File: src/rtl/cqpic_pkg.sv
// ============================================================================
// Package  : cqpic_pkg
// Brief    : Shared data-RAM geometry, GPR window defaults and arbiter FSM states.
// Revision : 1.0 - initial release
// ============================================================================
`default_nettype none

package cqpic_pkg;

  localparam int c_ram_aw = 9;
  localparam int c_ram_dw = 8;

  localparam logic [6:0] c_gpr_lo = 7'h0C;
  localparam logic [6:0] c_gpr_hi = 7'h4F;

  localparam logic [2:0] c_idle   = 3'd0;
  localparam logic [2:0] c_issue  = 3'd1;
  localparam logic [2:0] c_rdwait = 3'd2;
  localparam logic [2:0] c_done   = 3'd3;
  localparam logic [2:0] c_err    = 3'd4;

endpackage

`default_nettype wire

File: src/rtl/dataram_wait_timer.sv
// ============================================================================
// Module   : dataram_wait_timer
// Brief    : Saturating wait counter; flags when a blocked host has waited its last allowed cycle.
// Revision : 1.0 - initial release
// ============================================================================
`default_nettype none

module dataram_wait_timer #(
  parameter int LIMIT = 16,
  parameter int WIDTH = $clog2(LIMIT) + 1
) (
  input  logic clk,
  input  logic rst,
  input  logic i_clr,
  input  logic i_en,
  output logic o_expired
);

  localparam logic [WIDTH-1:0] c_last = WIDTH'(LIMIT - 1);

  logic [WIDTH-1:0] r_count;

  always_ff @(posedge clk) begin
    if (rst) begin
      r_count <= '0;
    end else if (i_clr) begin
      r_count <= '0;
    end else if (i_en && (r_count != '1)) begin
      r_count <= r_count + 1'b1;
    end
  end

  assign o_expired = (r_count >= c_last);

endmodule

`default_nettype wire

File: src/rtl/dataram_arbiter.sv
// ============================================================================
// Module   : dataram_arbiter
// Brief    : Shares the data RAM between the CPU (always wins) and a req/ack host port.
// Revision : 1.0 - initial release
// ============================================================================
`default_nettype none

module dataram_arbiter
  import cqpic_pkg::*;
#(
  parameter logic [6:0] GPR_LO      = c_gpr_lo,
  parameter logic [6:0] GPR_HI      = c_gpr_hi,
  parameter int         TIMEOUT     = 16,
  parameter bit         MIRROR_BANK = 1'b1
) (
  input  logic                clk,
  input  logic                reset,
  input  logic [c_ram_aw-1:0] cpu_addr,
  input  logic                cpu_read,
  input  logic                cpu_write,
  input  logic [c_ram_dw-1:0] cpu_wdata,
  output logic [c_ram_dw-1:0] cpu_rdata,
  input  logic                host_req,
  input  logic                host_we,
  input  logic [c_ram_aw-1:0] host_addr,
  input  logic [c_ram_dw-1:0] host_wdata,
  output logic                host_ack,
  output logic                host_err,
  output logic [c_ram_dw-1:0] host_rdata,
  output logic [c_ram_aw-1:0] ram_addr,
  output logic                ram_read,
  output logic                ram_write,
  output logic [c_ram_dw-1:0] ram_wdata,
  input  logic [c_ram_dw-1:0] ram_rdata
);

  logic [2:0]          r_state;
  logic [2:0]          w_state_nxt;
  logic                w_cpu_strobe;
  logic                w_in_window;
  logic                w_bad_write;
  logic                w_host_go;
  logic                w_expired;
  logic                r_rd_owner_host;
  logic [c_ram_dw-1:0] r_host_rdata;
  logic [c_ram_aw-1:0] w_host_addr;

  assign w_cpu_strobe = cpu_read | cpu_write;

  if (MIRROR_BANK) begin : g_mirror
    // Only BANK0 exists, so the upper banks alias onto it.
    logic w_unused_bank;
    assign w_unused_bank = ^host_addr[c_ram_aw-1:7];
    assign w_host_addr   = {2'b00, host_addr[6:0]};
  end else begin : g_no_mirror
    assign w_host_addr = host_addr;
  end

  assign w_in_window = (host_addr[6:0] >= GPR_LO) && (host_addr[6:0] <= GPR_HI);
  assign w_bad_write = host_we && !w_in_window;
  assign w_host_go   = (r_state == c_issue) && !w_cpu_strobe;

  // Grant mux: the CPU owns any cycle it strobes; the host only gets leftovers.
  always_comb begin
    ram_addr  = cpu_addr;
    ram_read  = 1'b0;
    ram_write = 1'b0;
    ram_wdata = cpu_wdata;
    if (w_cpu_strobe) begin
      ram_read  = cpu_read;
      ram_write = cpu_write;
    end else if (r_state == c_issue) begin
      ram_addr  = w_host_addr;
      ram_read  = !host_we;
      ram_write = host_we;
      ram_wdata = host_wdata;
    end
  end

  always_comb begin
    w_state_nxt = r_state;
    case (r_state)
      c_idle: begin
        if (host_req) begin
          w_state_nxt = w_bad_write ? c_err : c_issue;
        end
      end
      c_issue: begin
        if (!w_cpu_strobe) begin
          w_state_nxt = host_we ? c_done : c_rdwait;
        end else if (w_expired) begin
          w_state_nxt = c_err;
        end
      end
      c_rdwait: w_state_nxt = c_done;
      c_done:   w_state_nxt = c_idle;
      c_err:    w_state_nxt = c_idle;
      default:  w_state_nxt = c_idle;
    endcase
  end

  always_ff @(posedge clk) begin
    if (reset) begin
      r_state <= c_idle;
    end else begin
      r_state <= w_state_nxt;
    end
  end

  dataram_wait_timer #(
    .LIMIT (TIMEOUT)
  ) u_wait_timer (
    .clk       (clk),
    .rst       (reset),
    .i_clr     ((r_state == c_idle) && host_req),
    .i_en      ((r_state == c_issue) && w_cpu_strobe),
    .o_expired (w_expired)
  );

  // The RAM output is registered, so read data belongs to whoever read one cycle earlier.
  always_ff @(posedge clk) begin
    if (reset) begin
      r_rd_owner_host <= 1'b0;
      r_host_rdata    <= '0;
    end else begin
      r_rd_owner_host <= w_host_go && !host_we;
      if (r_rd_owner_host) begin
        r_host_rdata <= ram_rdata;
      end
    end
  end

  assign cpu_rdata  = ram_rdata;
  assign host_rdata = r_host_rdata;
  assign host_ack   = (r_state == c_done) || (r_state == c_err);
  assign host_err   = (r_state == c_err);

endmodule

`default_nettype wire
File: config.mk
export PLATFORM = ihp-sg13g2
export DESIGN_NAME = dataram_arbiter
export DESIGN_NICKNAME = d
export VERILOG_FILES = /design/src/rtl/cqpic_pkg.sv /design/src/rtl/dataram_wait_timer.sv /design/src/rtl/dataram_arbiter.sv
export SDC_FILE = /design/constraint.sdc
export NUM_CORES = 1
export LEC_CHECK = 0
export BUFFER_PORTS_ARGS = -buffer_cell sg13g2_buf_1
export CAP_MARGIN = 25
export CORE_MARGIN = 18
export CORE_UTILIZATION = 38
export CTS_BUF_LIST = sg13g2_buf_8
export CTS_CLUSTER_SIZE = 8
export DETAILED_ROUTE_END_ITERATION = 10
export GPL_TIMING_DRIVEN = 0
export PLACE_DENSITY = 0.73
export SLEW_MARGIN = 40
export SYNTH_ARGS = -nofsm -noshare
export SYNTH_HDL_FRONTEND = slang
export SYNTH_SLANG_ARGS = --single-unit
export TNS_END_PERCENT = 100
File: constraint.sdc
create_clock -name clk -period 2.1 [get_ports clk]
set_input_delay 0.315 -clock clk [delete_from_list [all_inputs] [get_ports clk]]
set_output_delay 0.315 -clock clk [all_outputs]
set_load 0.05 [all_outputs]
File: ihp-sg13g2_excerpts/config.mk
# Excerpt of ihp-sg13g2/config.mk
# A value set with ?= is a default, which the design's own settings replace.
export DONT_USE_CELLS += \
sg13g2_lgcp_1 \
sg13g2_sighold \
sg13g2_slgcp_1 \
sg13g2_dfrbp_2
export IO_PLACER_V ?= Metal2
export IO_PLACER_H ?= Metal3
export MIN_ROUTING_LAYER    ?= Metal2
export MAX_ROUTING_LAYER    ?= Metal5
File: ihp-sg13g2_excerpts/tech.lef
# Excerpt of ihp-sg13g2/lef/sg13g2_tech.lef
LAYER Metal2
  TYPE ROUTING ;
  DIRECTION VERTICAL ;
  PITCH 0.48 ;
  WIDTH 0.20 ;
END Metal2
LAYER Metal3
  TYPE ROUTING ;
  DIRECTION HORIZONTAL ;
  PITCH 0.42 ;
  WIDTH 0.20 ;
END Metal3
LAYER Metal4
  TYPE ROUTING ;
  DIRECTION VERTICAL ;
  PITCH 0.48 ;
  WIDTH 0.20 ;
END Metal4
LAYER Metal5
  TYPE ROUTING ;
  DIRECTION HORIZONTAL ;
  PITCH 0.42 ;
  WIDTH 0.20 ;
END Metal5
# Excerpt of ihp-sg13g2/lef/sg13g2_stdcell.lef
SITE CoreSite
  CLASS CORE ;
  SIZE 0.48 BY 3.78 ;
END CoreSite
File: ihp-sg13g2_excerpts/setRC.tcl
# Excerpt of ihp-sg13g2/setRC.tcl
# Resistance in kohm and capacitance in pF, per um of wire. Final timing uses extracted values instead.
set_layer_rc -layer Metal2 -resistance 2.53519E-03 -capacitance 1.69121E-04
set_layer_rc -layer Metal3 -resistance 1.54329E-03 -capacitance 1.82832E-04
set_layer_rc -layer Metal4 -resistance 6.31424E-04 -capacitance 1.66454E-04
set_layer_rc -layer Metal5 -resistance 6.84051E-04 -capacitance 8.57431E-05
set_wire_rc -signal -resistance 2.07259E-03 -capacitance 1.73072E-04
set_wire_rc -clock -resistance 2.48603E-03 -capacitance 1.44812E-04
File: ihp-sg13g2_excerpts/cells.lib
/* Parts of the Liberty data used for synthesis and timing (excerpt, values as in the source). It
   holds, for a selection of cell families, the type with the most total area after synthesis of run
   1. Some cells of the worst setup path after layout of run 1 are included. Some of that path's
   arcs have their delay table, with only the index points near the path's slews and loads. Of an
   arc's conditions, only those that set its delay on the path are kept. The other tables are
   samples, cut to their first index points. Other cells, attributes and tables are omitted. */
/* ihp-sg13g2/lib/sg13g2_stdcell_typ_1p20V_25C.lib */
library (sg13g2_stdcell_typ_1p20V_25C) {
  delay_model : table_lookup;
  capacitive_load_unit (1,pf);
  leakage_power_unit : "1pW";
  time_unit : "1ns";
  voltage_unit : "1V";
  nom_temperature : 25;
  nom_voltage : 1.2;
  operating_conditions (sg13g2_stdcell_typ_1p20V_25C) {
    process : 1;
    temperature : 25;
    voltage : 1.2;
  }
  power_lut_template (POWER_7x7ds1) {
    variable_1 : input_transition_time;
    variable_2 : total_output_net_capacitance;
  }
  lu_table_template (TIMING_DELAY_7x7ds1) {
    variable_1 : input_net_transition;
    variable_2 : total_output_net_capacitance;
  }
  power_lut_template (passive_POWER_7x1ds1) {
    variable_1 : input_transition_time;
  }
  cell (sg13g2_a21oi_1) {
    area : 9.072;
    cell_leakage_power : 114.477;
    pin (Y) {
      direction : "output";
      function : "!((A1*A2)+B1)";
      max_capacitance : 0.3;
    }
    pin (A1) {
      direction : "input";
      capacitance : 0.00301392;
    }
    pin (A2) {
      direction : "input";
      capacitance : 0.00304949;
    }
    pin (B1) {
      direction : "input";
      capacitance : 0.00287829;
    }
  }
  cell (sg13g2_buf_16) {
    area : 45.36;
    pin (X) {
      direction : "output";
      function : "A";
      max_capacitance : 4.8;
      timing () {
        related_pin : "A";
        timing_sense : positive_unate;
        timing_type : combinational;
        cell_rise (TIMING_DELAY_7x7ds1) {
          index_1 ("0.0186, 0.0966, 0.174, 0.3294");
          index_2 ("0.001, 0.3744");
          values ( \
            "0.0559696, 0.129942", \
            "0.09361, 0.168776", \
            "0.118026, 0.195208", \
            "0.153532, 0.234971" \
          );
        }
      }
    }
    pin (A) {
      direction : "input";
      capacitance : 0.0170499;
    }
  }
  cell (sg13g2_buf_2) {
    area : 9.072;
    pin (X) {
      direction : "output";
      function : "A";
      max_capacitance : 0.6;
      timing () {
        related_pin : "A";
        timing_sense : positive_unate;
        timing_type : combinational;
        cell_rise (TIMING_DELAY_7x7ds1) {
          index_1 ("0.0186, 0.0966");
          index_2 ("0.0468, 0.078");
          values ( \
            "0.126202, 0.169967", \
            "0.164723, 0.20844" \
          );
        }
      }
    }
    pin (A) {
      direction : "input";
      capacitance : 0.00261926;
    }
  }
  cell (sg13g2_buf_4) {
    area : 14.5152;
    pin (X) {
      direction : "output";
      function : "A";
      max_capacitance : 1.2;
      timing () {
        related_pin : "A";
        timing_sense : positive_unate;
        timing_type : combinational;
        cell_fall (TIMING_DELAY_7x7ds1) {
          index_1 ("0.0186, 0.0966");
          index_2 ("0.001, 0.0936");
          values ( \
            "0.0624446, 0.126646", \
            "0.0998451, 0.165055" \
          );
        }
      }
    }
    pin (A) {
      direction : "input";
      capacitance : 0.00370215;
    }
  }
  cell (sg13g2_buf_8) {
    area : 23.5872;
    pin (X) {
      direction : "output";
      function : "A";
      max_capacitance : 2.4;
      timing () {
        related_pin : "A";
        timing_sense : positive_unate;
        timing_type : combinational;
        cell_rise (TIMING_DELAY_7x7ds1) {
          index_1 ("0.0966, 0.174, 0.3294");
          index_2 ("0.001, 0.1872");
          values ( \
            "0.0936785, 0.167695", \
            "0.118276, 0.194256", \
            "0.153844, 0.234287" \
          );
        }
      }
    }
    pin (A) {
      direction : "input";
      capacitance : 0.00856578;
    }
  }
  cell (sg13g2_dfrbpq_1) {
    area : 48.9888;
    cell_leakage_power : 510.516;
    pin (Q) {
      direction : "output";
      function : "IQ";
      max_capacitance : 0.3;
      timing () {
        related_pin : "CLK";
        timing_sense : non_unate;
        timing_type : rising_edge;
        cell_fall (TIMING_DELAY_7x7ds1) {
          index_1 ("0.0186, 0.0966, 0.174");
          index_2 ("0.001, 0.0234");
          values ( \
            "0.154285, 0.209118", \
            "0.191894, 0.246853", \
            "0.217177, 0.272107" \
          );
        }
      }
    }
    pin (CLK) {
      direction : "input";
      capacitance : 0.00276968;
      internal_power () {
        rise_power (passive_POWER_7x1ds1) {
          index_1 ("0.0186, 0.0966");
          values ( \
            "0.0110468, 0.0106605" \
          );
        }
      }
    }
    pin (D) {
      direction : "input";
      capacitance : 0.00141962;
    }
    pin (RESET_B) {
      direction : "input";
      capacitance : 0.00508666;
    }
    ff (IQ,IQN) {
      clear : "RESET_B'";
      clocked_on : "CLK";
      next_state : "D";
    }
  }
  cell (sg13g2_mux2_2) {
    area : 19.9584;
    cell_leakage_power : 309.292;
    pin (X) {
      direction : "output";
      function : "(!S*A0)+(S*A1)";
      max_capacitance : 0.6;
      timing () {
        related_pin : "S";
        timing_sense : negative_unate;
        timing_type : combinational;
        when : "(A0 * !A1)";
        cell_fall (TIMING_DELAY_7x7ds1) {
          index_1 ("0.0966, 0.174, 0.3294");
          index_2 ("0.001, 0.0468, 0.078");
          values ( \
            "0.193317, 0.272163, 0.310003", \
            "0.214624, 0.293276, 0.331283", \
            "0.245266, 0.323874, 0.36169" \
          );
        }
      }
      internal_power () {
        related_pin : "S";
        rise_power (POWER_7x7ds1) {
          index_1 ("0.0186, 0.0966, 0.174");
          index_2 ("0.001, 0.0468");
          values ( \
            "0.0128324, 0.0136033", \
            "0.0127998, 0.0135162", \
            "0.0128585, 0.0133561" \
          );
        }
      }
    }
    pin (A0) {
      direction : "input";
      capacitance : 0.00277208;
    }
    pin (A1) {
      direction : "input";
      capacitance : 0.00287527;
    }
    pin (S) {
      direction : "input";
      capacitance : 0.00504218;
    }
  }
  cell (sg13g2_nand2_1) {
    area : 7.2576;
    cell_leakage_power : 81.2456;
    pin (Y) {
      direction : "output";
      function : "!(A*B)";
      max_capacitance : 0.3;
    }
    pin (A) {
      direction : "input";
      capacitance : 0.00288593;
    }
    pin (B) {
      direction : "input";
      capacitance : 0.00297812;
    }
  }
  cell (sg13g2_nor4_2) {
    area : 21.7728;
    pin (Y) {
      direction : "output";
      function : "!(A+B+C+D)";
      max_capacitance : 0.6;
      timing () {
        related_pin : "A";
        timing_sense : negative_unate;
        timing_type : combinational;
        cell_rise (TIMING_DELAY_7x7ds1) {
          index_1 ("0.0966, 0.174, 0.3294");
          index_2 ("0.001, 0.0468");
          values ( \
            "0.13666, 0.41212", \
            "0.153314, 0.431654", \
            "0.175937, 0.465974" \
          );
        }
      }
    }
    pin (A) {
      direction : "input";
      capacitance : 0.00575888;
    }
    pin (B) {
      direction : "input";
      capacitance : 0.00571716;
    }
    pin (C) {
      direction : "input";
      capacitance : 0.00567206;
    }
    pin (D) {
      direction : "input";
      capacitance : 0.00553397;
    }
  }
}
Use of the excerpt's cells after synthesis of run 1 --
Cells by type:
- dfrbpq_1 | number 17, area of all instances 832.8 um^2
- mux2_2 | number 15, area of all instances 299.4 um^2
- nand2_1 | number 14, area of all instances 101.6 um^2
- a21oi_1 | number 11, area of all instances 99.8 um^2
- buf_16 | number 1, area of all instances 45.4 um^2
- buf_8 | number 1, area of all instances 23.6 um^2
- nor4_2 | number 1, area of all instances 21.8 um^2
- buf_4 | number 1, area of all instances 14.5 um^2
- other types (20) | number 67, area of all instances 631.4 um^2
- all cells | number 128, area of all instances 2070.2 um^2

Worst setup path after layout of run 1, arc by arc --
Extracted parasitics: loads include the wires, and delays are computed at the effective capacitance, not at the whole load.
Start of the path: path type register to output, clock arrival at the launching flip-flop 0.1397 ns
Arc by arc:
- dfrbpq_1 | pins CLK to Q, edges rise to fall, input wire delay 0.0000 ns, input transition 0.0273 ns, fanout 1, load 0.0046 pF, arc delay 0.1674 ns, arrival at the output 0.3070 ns
- buf_4 | pins A to X, edges fall to fall, input wire delay 0.0000 ns, input transition 0.0241 ns, fanout 3, load 0.0130 pF, arc delay 0.0734 ns, arrival at the output 0.3804 ns
- buf_1 | pins A to X, edges fall to fall, input wire delay 0.0001 ns, input transition 0.0248 ns, fanout 8, load 0.0375 pF, arc delay 0.1418 ns, arrival at the output 0.5223 ns
- nor4_2 | pins A to Y, edges fall to rise, input wire delay 0.0004 ns, input transition 0.1211 ns, fanout 1, load 0.0100 pF, arc delay 0.1960 ns, arrival at the output 0.7188 ns
- buf_8 | pins A to X, edges rise to rise, input wire delay 0.0001 ns, input transition 0.1471 ns, fanout 3, load 0.0178 pF, arc delay 0.1165 ns, arrival at the output 0.8353 ns
- buf_2 | pins A to X, edges rise to rise, input wire delay 0.0001 ns, input transition 0.0284 ns, fanout 8, load 0.0613 pF, arc delay 0.1510 ns, arrival at the output 0.9864 ns
- buf_16 | pins A to X, edges rise to rise, input wire delay 0.0004 ns, input transition 0.1310 ns, fanout 3, load 0.0146 pF, arc delay 0.1072 ns, arrival at the output 1.0940 ns
- buf_2 | pins A to X, edges rise to rise, input wire delay 0.0002 ns, input transition 0.0232 ns, fanout 8, load 0.0492 pF, arc delay 0.1315 ns, arrival at the output 1.2257 ns
- mux2_2 | pins S to X, edges rise to fall, input wire delay 0.0008 ns, input transition 0.1068 ns, fanout 1, load 0.0057 pF, arc delay 0.2042 ns, arrival at the output 1.4306 ns
- buf_1 | pins A to X, edges fall to fall, input wire delay 0.0001 ns, input transition 0.0406 ns, fanout 1, load 0.0539 pF, arc delay 0.1849 ns, arrival at the output 1.6156 ns
At the end point: data arrival time 1.6166 ns, data required time 1.7850 ns, setup slack 0.1684 ns

==> results of run 1 <==
final cells by class:
class                      count  area, µm²  area share
clock buffer                   5        118      0.0399
sequential                    17        833       0.282
buffer                        13        156      0.0528
multi-input combinational     94       1060       0.358
timing repair buffer          87        635       0.215
clock inverter                 3       16.3     0.00552
tie                           17        123      0.0417
inverter                       3       16.3     0.00552
Yosys cell counts, drive strengths merged, types with 2 or more instances:
library cell | n | area [µm²]
nor2b | 4 | 36.3
nand2b | 12 | 120
o21ai | 7 | 63.5
mux2 | 17 | 336
and2 | 6 | 54.4
or3 | 2 | 25.4
nor3 | 6 | 54.4
nand2 | 14 | 102
inv | 3 | 16.3
dfrbpq | 17 | 833
a21oi | 11 | 99.8
buf | 13 | 156
nor4 | 4 | 54.4
nor2 | 4 | 29.0
worst paths after layout:
kind	startpoint	end	slack, ns	cells after the start
max	r_state[2]	ram_addr[6]	0.17	9
max reg2reg	r_state[2]	r_rd_owner_host	0.91	8
min	host_rdata[1]	host_rdata[1]	0.30	2
min reg2reg	host_rdata[1]	host_rdata[1]	0.30	2
what timing repair did:
item | in CTS | in global routing
gates resized for setup | 1 | 1
hold buffers | 0 | 0
setup endpoints to repair | 6 | 3
setup buffers | 0 | 0
cells by family (layout without fill, tap and decap cells):
| family | Yosys count | after routing | synth area share |
|---|---|---|---|
| simple gates | 57 | 57 | 0.257 |
| compound gates | 20 | 20 | 0.0920 |
| mux | 17 | 17 | 0.162 |
| flops | 17 | 17 | 0.402 |
| buf+inv | 16 | 111 | 0.0833 |
| other cells | 1 | 17 | 0.00351 |
metal layers:
metal	track usage	part of all wire	vias to the layer above
Metal3	0.0837	0.38	19
Metal1	-	-	650
Metal2	0.168	0.61	508
Metal4	0	0.014	0
Metal5	0	0	-
power by group through the flow:
stage	clock network, mW	logic (mW)	registers (mW)
final	0.274	0.164	0.451
after global routing	0.297	0.175	0.451
after CTS	0.277	0.165	0.451
after detailed placement	0	0.164	0.455
after global placement	0	0.160	0.454
after floorplan	0	0.113	0.456
metrics by stage:
stage	util	hold WS, ns	cells
global placement	0.527	0.294	226
detailed placement	0.534	0.297	231
finish	0.560	0.301	239
CTS	0.560	0.305	239
floorplan	-	0.301	144
global route	0.560	0.327	239
worst register-to-register path: cells and delay by family (launching register included):
family,cells,stage delay (ns)
flops,1,0.17
simple gates,3,0.31
buf+inv,5,0.59
flip-flops by register name, indices dropped and copies added (netlist names):
name / count
r_state: 3
host_rdata: 8
r_rd_owner_host: 1
u_wait_timer.r_count: 5
==> run summary, run 1 <==
post-synth cell types - 28
max-fanout violation count - 0
Syn. warnings - 1
Area Overhead vs Synth - 42.8%
clock tree buffer depth - 2
Final period util - 0.920
DP HPWL - 4590 µm
outcome - finished, final reports clean
Crit path max-delay family - buffers and inverters
Finished Cell Area - 2960 µm²
total clock buffers created by CTS - 5
vias in the first global route - 1174
TritonCTS clock tree - done
Max VDD drop - 4.35 mV
WP buf/inv - 7
# setup viols final - 0
DIE AREA - 12100 µm²
Leak - 158 nW
Place WS - 0.0916 ns
row cnt - 19
Worst-path clk slew - 0.03 ns
Die H - 110 µm
DP Area - 2820 µm²
Clock Sinks - 17
sequential power share - 0.507
Power Total - 0.890 mW
share of layout cells above drive strength 1 - 0.117
post-route DRC violation count - 0
Metal4 Wirelength - 71 µm
Via density - 4.92
WP data arrival - 1.62 ns
Hold/Removal Path Class - flop to flop
clock latency at the later pin of the worst-skew pair - 0.14 ns
largest net degree at the start of global routing - 9
Core ar. - 5270 µm²
CP Launch Type - flop
unrepaired setup endpoints after global routing - false
Worst Max-Slew Pin Slew - 0.235 ns
DR WL/cell - 21.9 µm
via count - 1177
Mapped Avg Cell Area - 16.2 µm²
sw frac - 0.230
Die X - 110 µm
Req. time, crit path - 1.78 ns
Clk network pwr share - 0.308
routed wire length - 5240 µm
IO Count - 85
clk_skew - 0.00306 ns
CP Capture Type - output port
GRT Total Usage - 0.0600
first-pass GRT wire length - 7860 µm
Yosys reg bits - 17
Final ANT Viol Nets - 0
Root Driver - buf_8
max-cap violation count - 0
initial antenna violation count - 0
ys flop type - dfrbpq_1
NetSw - 0.204 mW
Port Buf Inserts - 82
Final Max Tran Viols - 0
gr ovfl total - 0
number of diodes - 0
most frequent cells in the layout - buf_1 (95), dfrbpq_1 (17), tiehi (17)
sequential-to-total area share from yosys stat - 0.402
final net count - 286
H-tree lvl count - 2
crit-path cells - buf_4 -> buf_1 -> nor4_2 -> buf_8 -> buf_2 -> buf_16 -> buf_2 -> mux2_2 -> buf_1
max frequency - 0.518 GHz
most common cell after layout, fill and taps aside - buf_1
slowest stage delay, CP - 0.20 ns
final-report hold violation count - 0
slowest CP cell - nor4_2
WL Metal2 - 3190 µm
routed wl Metal3 - 1980 µm
GP Congestion - 0.538
drt initial violations - 73
final worst slack - 0.168 ns
CP Max Fanout - 8
crit path kind - flop to output port
crit path time final - 1.93 ns
Initial Util - 0.393
Logic pwr share - 0.185
fillers - 314
setup_tns - 0 ns
synthesized instance count - 128
Tap Cells - 0
first drt pass iteration count - 4
pwr dens - 301 nW/µm²
headroom to the max-slew limit - 0.906
Post-Syn Area - 2070 µm²
internal cell power - 0.685 mW
Power figures use the tool's default switching activity.
==> run 2, diff against run 1 <==
- PLACE_DENSITY: 0.73 -> 0.76
- clock period: 2.1 -> 1.7 ns (I/O delays scaled with it)
==> run summary, run 2 (synthesized netlist as in run 1, its figures left out) <==
Core ar. - 5270 µm²
flip-flop count of the largest register after layout - 8
TritonCTS clock tree - done
slowest CP cell - mux2_2
GRT Total Usage - 0.0614
# hold bufs at CTS - 0
Via density - 4.75
Power Total - 1.10 mW
DP Area - 2820 µm²
vias in the first global route - 1190
Leak - 153 nW
DIE AREA - 12100 µm²
Port Buf Inserts - 82
max-fanout violation count - 0
final net count - 289
Metal4 Wirelength - 33 µm
most frequent cells in the layout - buf_1 (91), dfrbpq_1 (17), tiehi (17)
Worst-path clk slew - 0.03 ns
DP HPWL - 4560 µm
reg-to-reg critical path startpoint - r_state[1]
Final ANT Viol Nets - 0
final-report hold violation count - 0
via count - 1150
CP Max Fanout - 8
Final period util - 0.939
first drt pass iteration count - 4
CP most frequent cell - buf_4
WP data arrival - 1.34 ns
IO Count - 85
Finished Cell Area - 3040 µm²
R2R Setup Slk - 0.65 ns
clock tree buffer depth - 2
CP Launch Type - flop
routed wire length - 5240 µm
drt initial violations - 47
Clock Sinks - 17
most common cell after layout, fill and taps aside - buf_1
H-tree lvl count - 2
DR WL/cell - 21.6 µm
Root Driver - buf_8
unrepaired setup endpoints after global routing - false
total clock buffers created by CTS - 5
Die H - 110 µm
hold_sp - host_rdata[5]
first-pass GRT wire length - 8060 µm
number of diodes - 0
outcome - finished, final reports clean
Worst Max-Slew Pin Slew - 0.241 ns
CP Capture Type - output port
crit-path cells - buf_4 -> buf_4 -> nor4_2 -> buf_8 -> buf_8 -> buf_16 -> buf_4 -> mux2_2 -> buf_4
crit path time final - 1.60 ns
crit path kind - flop to output port
Max VDD drop - 3.89 mV
Tap Cells - 0
post-route DRC violation count - 0
pwr dens - 363 nW/µm²
WL Metal2 - 3580 µm
Crit. Startpoint - r_state[2]
share of layout cells above drive strength 1 - 0.145
Req. time, crit path - 1.44 ns
max frequency - 0.626 GHz
clock latency at the later pin of the worst-skew pair - 0.14 ns
Initial Util - 0.393
# setup viols final - 0
routed wl Metal3 - 1620 µm
row cnt - 19
largest net degree at the start of global routing - 9
clk_skew - 0.00472 ns
gr ovfl total - 0
Final Max Tran Viols - 0
initial antenna violation count - 0
Hold/Removal Path Class - flop to flop
Area Overhead vs Synth - 47.0%
slowest stage delay, CP - 0.19 ns
GP Congestion - 0.514
max-cap violation count - 0
Die X - 110 µm
headroom to the max-slew limit - 0.904
[run 2: path summary, 6_finish.rpt]
check | end | depth (start not counted)
worst max-delay path | ram_addr[3] | 9
worst min-delay path | host_rdata[5] | 2
worst max register to register | u_wait_timer.r_count[1] | 5
worst min register to register | host_rdata[5] | 2
[run 2: worst max-delay path, delay by kind of cell, from the launching register on]
family / cells / cell delay [ns]
mux: 1 / 0.19
buf+inv: 7 / 0.65
simple gates: 1 / 0.18
flops: 1 / 0.17
[run 2: area by class of cell]
| type | count | area [µm²] |
|---|---|---|
| Fill cell | 317 | 2230 |
| Multi-Input combinational cell | 94 | 1060 |
| Sequential cell | 17 | 833 |
| Timing Repair Buffer | 90 | 722 |
| Buffer | 13 | 156 |
| Tie cell | 17 | 123 |
| Clock buffer | 5 | 118 |
| Clock inverter | 3 | 16.3 |
| Inverter | 3 | 16.3 |
[run 2: repair_timing]
item / in CTS / in global routing
endpoints found under the setup margin: 17 / 6
setup buffers: 1 / 2
resized for setup: 16 / 2
pin swaps: 1 / 1
[run 2: metrics by stage]
step	hold slack, ns	TNS, ns	util	cells	worst slack [ns]
finish	0.302	0	0.577	242	0.103
global route	0.305	0	0.577	242	0.0319
CTS	0.299	0	0.571	240	0.0211
detailed placement	0.300	-1.34	0.534	231	-0.219
global placement	0.292	0	0.527	226	0.339
floorplan	0.301	0	-	144	0.540
[run 2: layer usage]
| layer | part of all wire | vias up | GRT usage |
|---|---|---|---|
| Metal4 | 0.0063 | 0 | 0 |
| Metal1 | - | 659 | - |
| Metal2 | 0.68 | 485 | 0.191 |
| Metal3 | 0.31 | 6 | 0.0713 |
| Metal5 | 0 | - | 0 |
[run 2: power breakdown]
part           total, mW  switching (mW)  internal [mW]
Clock              0.333           0.111          0.221
Sequential         0.557         0.00518          0.552
Combinational      0.213           0.132         0.0817
==> run 3, diff against run 2 <==
- CELL_PAD_IN_SITES_DETAIL_PLACEMENT: default -> 1
- CELL_PAD_IN_SITES_GLOBAL_PLACEMENT: default -> 2
- CORE_UTILIZATION: 38 -> 26
- PLACE_DENSITY: 0.76 -> 0.85
- clock period: 1.7 -> 1.8 ns (I/O delays scaled with it)
==> run summary, run 3 (synthesized netlist as in run 1, its figures left out) <==
outcome - finished, final reports clean
flip-flop count of the largest register after layout - 8
Final ANT Viol Nets - 0
Initial Util - 0.268
flip-flop and latch area - 833 µm²
vias in the first global route - 1226
crit-path cells - buf_4 -> buf_2 -> nor4_2 -> buf_8 -> buf_4 -> buf_16 -> buf_4 -> mux2_2 -> buf_2
postcts setup bufs - 0
final net count - 286
Clock Sinks - 17
pwr dens - 350 nW/µm²
clock latency at the later pin of the worst-skew pair - 0.14 ns
CP Launch Type - flop
Power Total - 1.05 mW
gr ovfl total - 0
fillers - 597
Logic pwr share - 0.187
slowest stage delay, CP - 0.18 ns
Core ar. - 7720 µm²
clock tree buffer depth - 2
clk_skew - 0.00108 ns
sw frac - 0.231
share of layout cells above drive strength 1 - 0.146
CP Max Fanout - 8
most common cell after layout, fill and taps aside - buf_1
DP HPWL - 4890 µm
area of the multi-input gates - 1060 µm²
headroom to the max-slew limit - 0.892
max-fanout violation count - 0
Crit. Startpoint - r_state[2]
Via density - 4.85
Req. time, crit path - 1.53 ns
drt initial violations - 53
GRT Total Usage - 0.0501
Clk network pwr share - 0.310
row cnt - 23
unrepaired setup endpoints after global routing - false
final-report hold violation count - 0
initial antenna violation count - 0
reg-to-reg critical path startpoint - r_state[2]
first drt pass iteration count - 4
internal cell power - 0.803 mW
CP most frequent cell - buf_4
largest net degree at the start of global routing - 9
Tap Cells - 0
Die H - 125 µm
DR WL/cell - 23.2 µm
most frequent cells in the layout - buf_1 (88), dfrbpq_1 (17), tiehi (17)
Max VDD drop - 1.60 mV
sequential power share - 0.503
post-route DRC violation count - 0
Leak - 286 nW
total clock buffers created by CTS - 5
GP Congestion - 0.549
R2R Setup Slk - 0.72 ns
Hold/Removal Path Class - flop to flop
Area Overhead vs Synth - 44.2%
H-tree lvl count - 2
Worst-path clk slew - 0.03 ns
routed wire length - 5540 µm
IO Count - 85
Port Buf Inserts - 82
hold_sp - host_rdata[5]
number of diodes - 0
first-pass GRT wire length - 8500 µm
setup_tns - 0 ns
crit path time final - 1.71 ns
final worst slack - 0.0924 ns
Final Max Tran Viols - 0
via count - 1158
Worst Max-Slew Pin Slew - 0.271 ns
TritonCTS clock tree - done
# hold bufs at CTS - 0
# setup viols final - 0
Root Driver - buf_8
crit path kind - flop to output port
max frequency - 0.586 GHz
Final period util - 0.949
DIE AREA - 15700 µm²
CP Capture Type - output port
slowest CP cell - nor4_2
Die X - 125 µm
NetSw - 0.242 mW
WP data arrival - 1.44 ns
max-cap violation count - 0
Place WS - -0.140 ns
-- run 3: cell types whose count changed in the layout (fill, tap and decap cells not counted) --
cell | previous run | this run
buf_2 | 1 | 6
buf_8 | 7 | 6
buf_1 | 91 | 88
buf_4 | 8 | 4
-- run 3: metrics by stage --
stage,instance area (µm²),utilization,instances,hold WS [ns]
after floorplan,2190,-,144,0.301
after global placement,2780,0.360,226,0.293
after detailed placement,2820,0.365,231,0.296
after CTS,2970,0.385,239,0.304
after global routing,2980,0.387,239,0.313
final,2980,0.387,239,0.298
-- run 3: final timing paths --
check,to,depth (start not counted)
worst max-delay path,ram_addr[2],9
worst min-delay path,host_rdata[5],2
worst max register to register,r_rd_owner_host,8
worst min register to register,host_rdata[5],2
-- run 3: per-layer routing --
metal | vias up | global-route usage | wire, µm
Metal1 | 651 | - | -
Metal2 | 505 | 0.128 | 3040
Metal3 | 2 | 0.0788 | 2500
Metal4 | 0 | 0 | 7
Metal5 | - | 0 | 0
-- run 3: timing repair --
action / 4_1_cts / 5_1_grt
endpoints found under the setup margin: 10 / 6
pin swaps: 0 / 0
endpoints found under the hold margin: 0 / 0
gates resized for setup: 10 / 2
-- run 3: power groups by stage --
stage	Clock, mW	Sequential, mW	Combinational [mW]
2_1_floorplan	0	0.532	0.132
3_3_place_gp	0	0.530	0.189
3_5_place_dp	0	0.530	0.193
4_1_cts	0.333	0.526	0.196
5_1_grt	0.351	0.527	0.210
6_report	0.324	0.526	0.195
-- run 3: final cells by class --
| class | count | share of cell area |
|---|---|---|
| Clock inverter | 3 | 0.00547 |
| Multi-Input combinational cell | 94 | 0.354 |
| Clock buffer | 5 | 0.0395 |
| Inverter | 3 | 0.00547 |
| Sequential cell | 17 | 0.279 |
| Timing Repair Buffer | 87 | 0.222 |
| Tie cell | 17 | 0.0413 |
| Buffer | 13 | 0.0523 |
-- run 3: critical path: cells and delay by family, from the launching register on --
kind / cells / cell delay [ns]
muxes: 1 / 0.18
DFF: 1 / 0.17
buffers and inverters: 7 / 0.77
and+or+nand+nor: 1 / 0.18
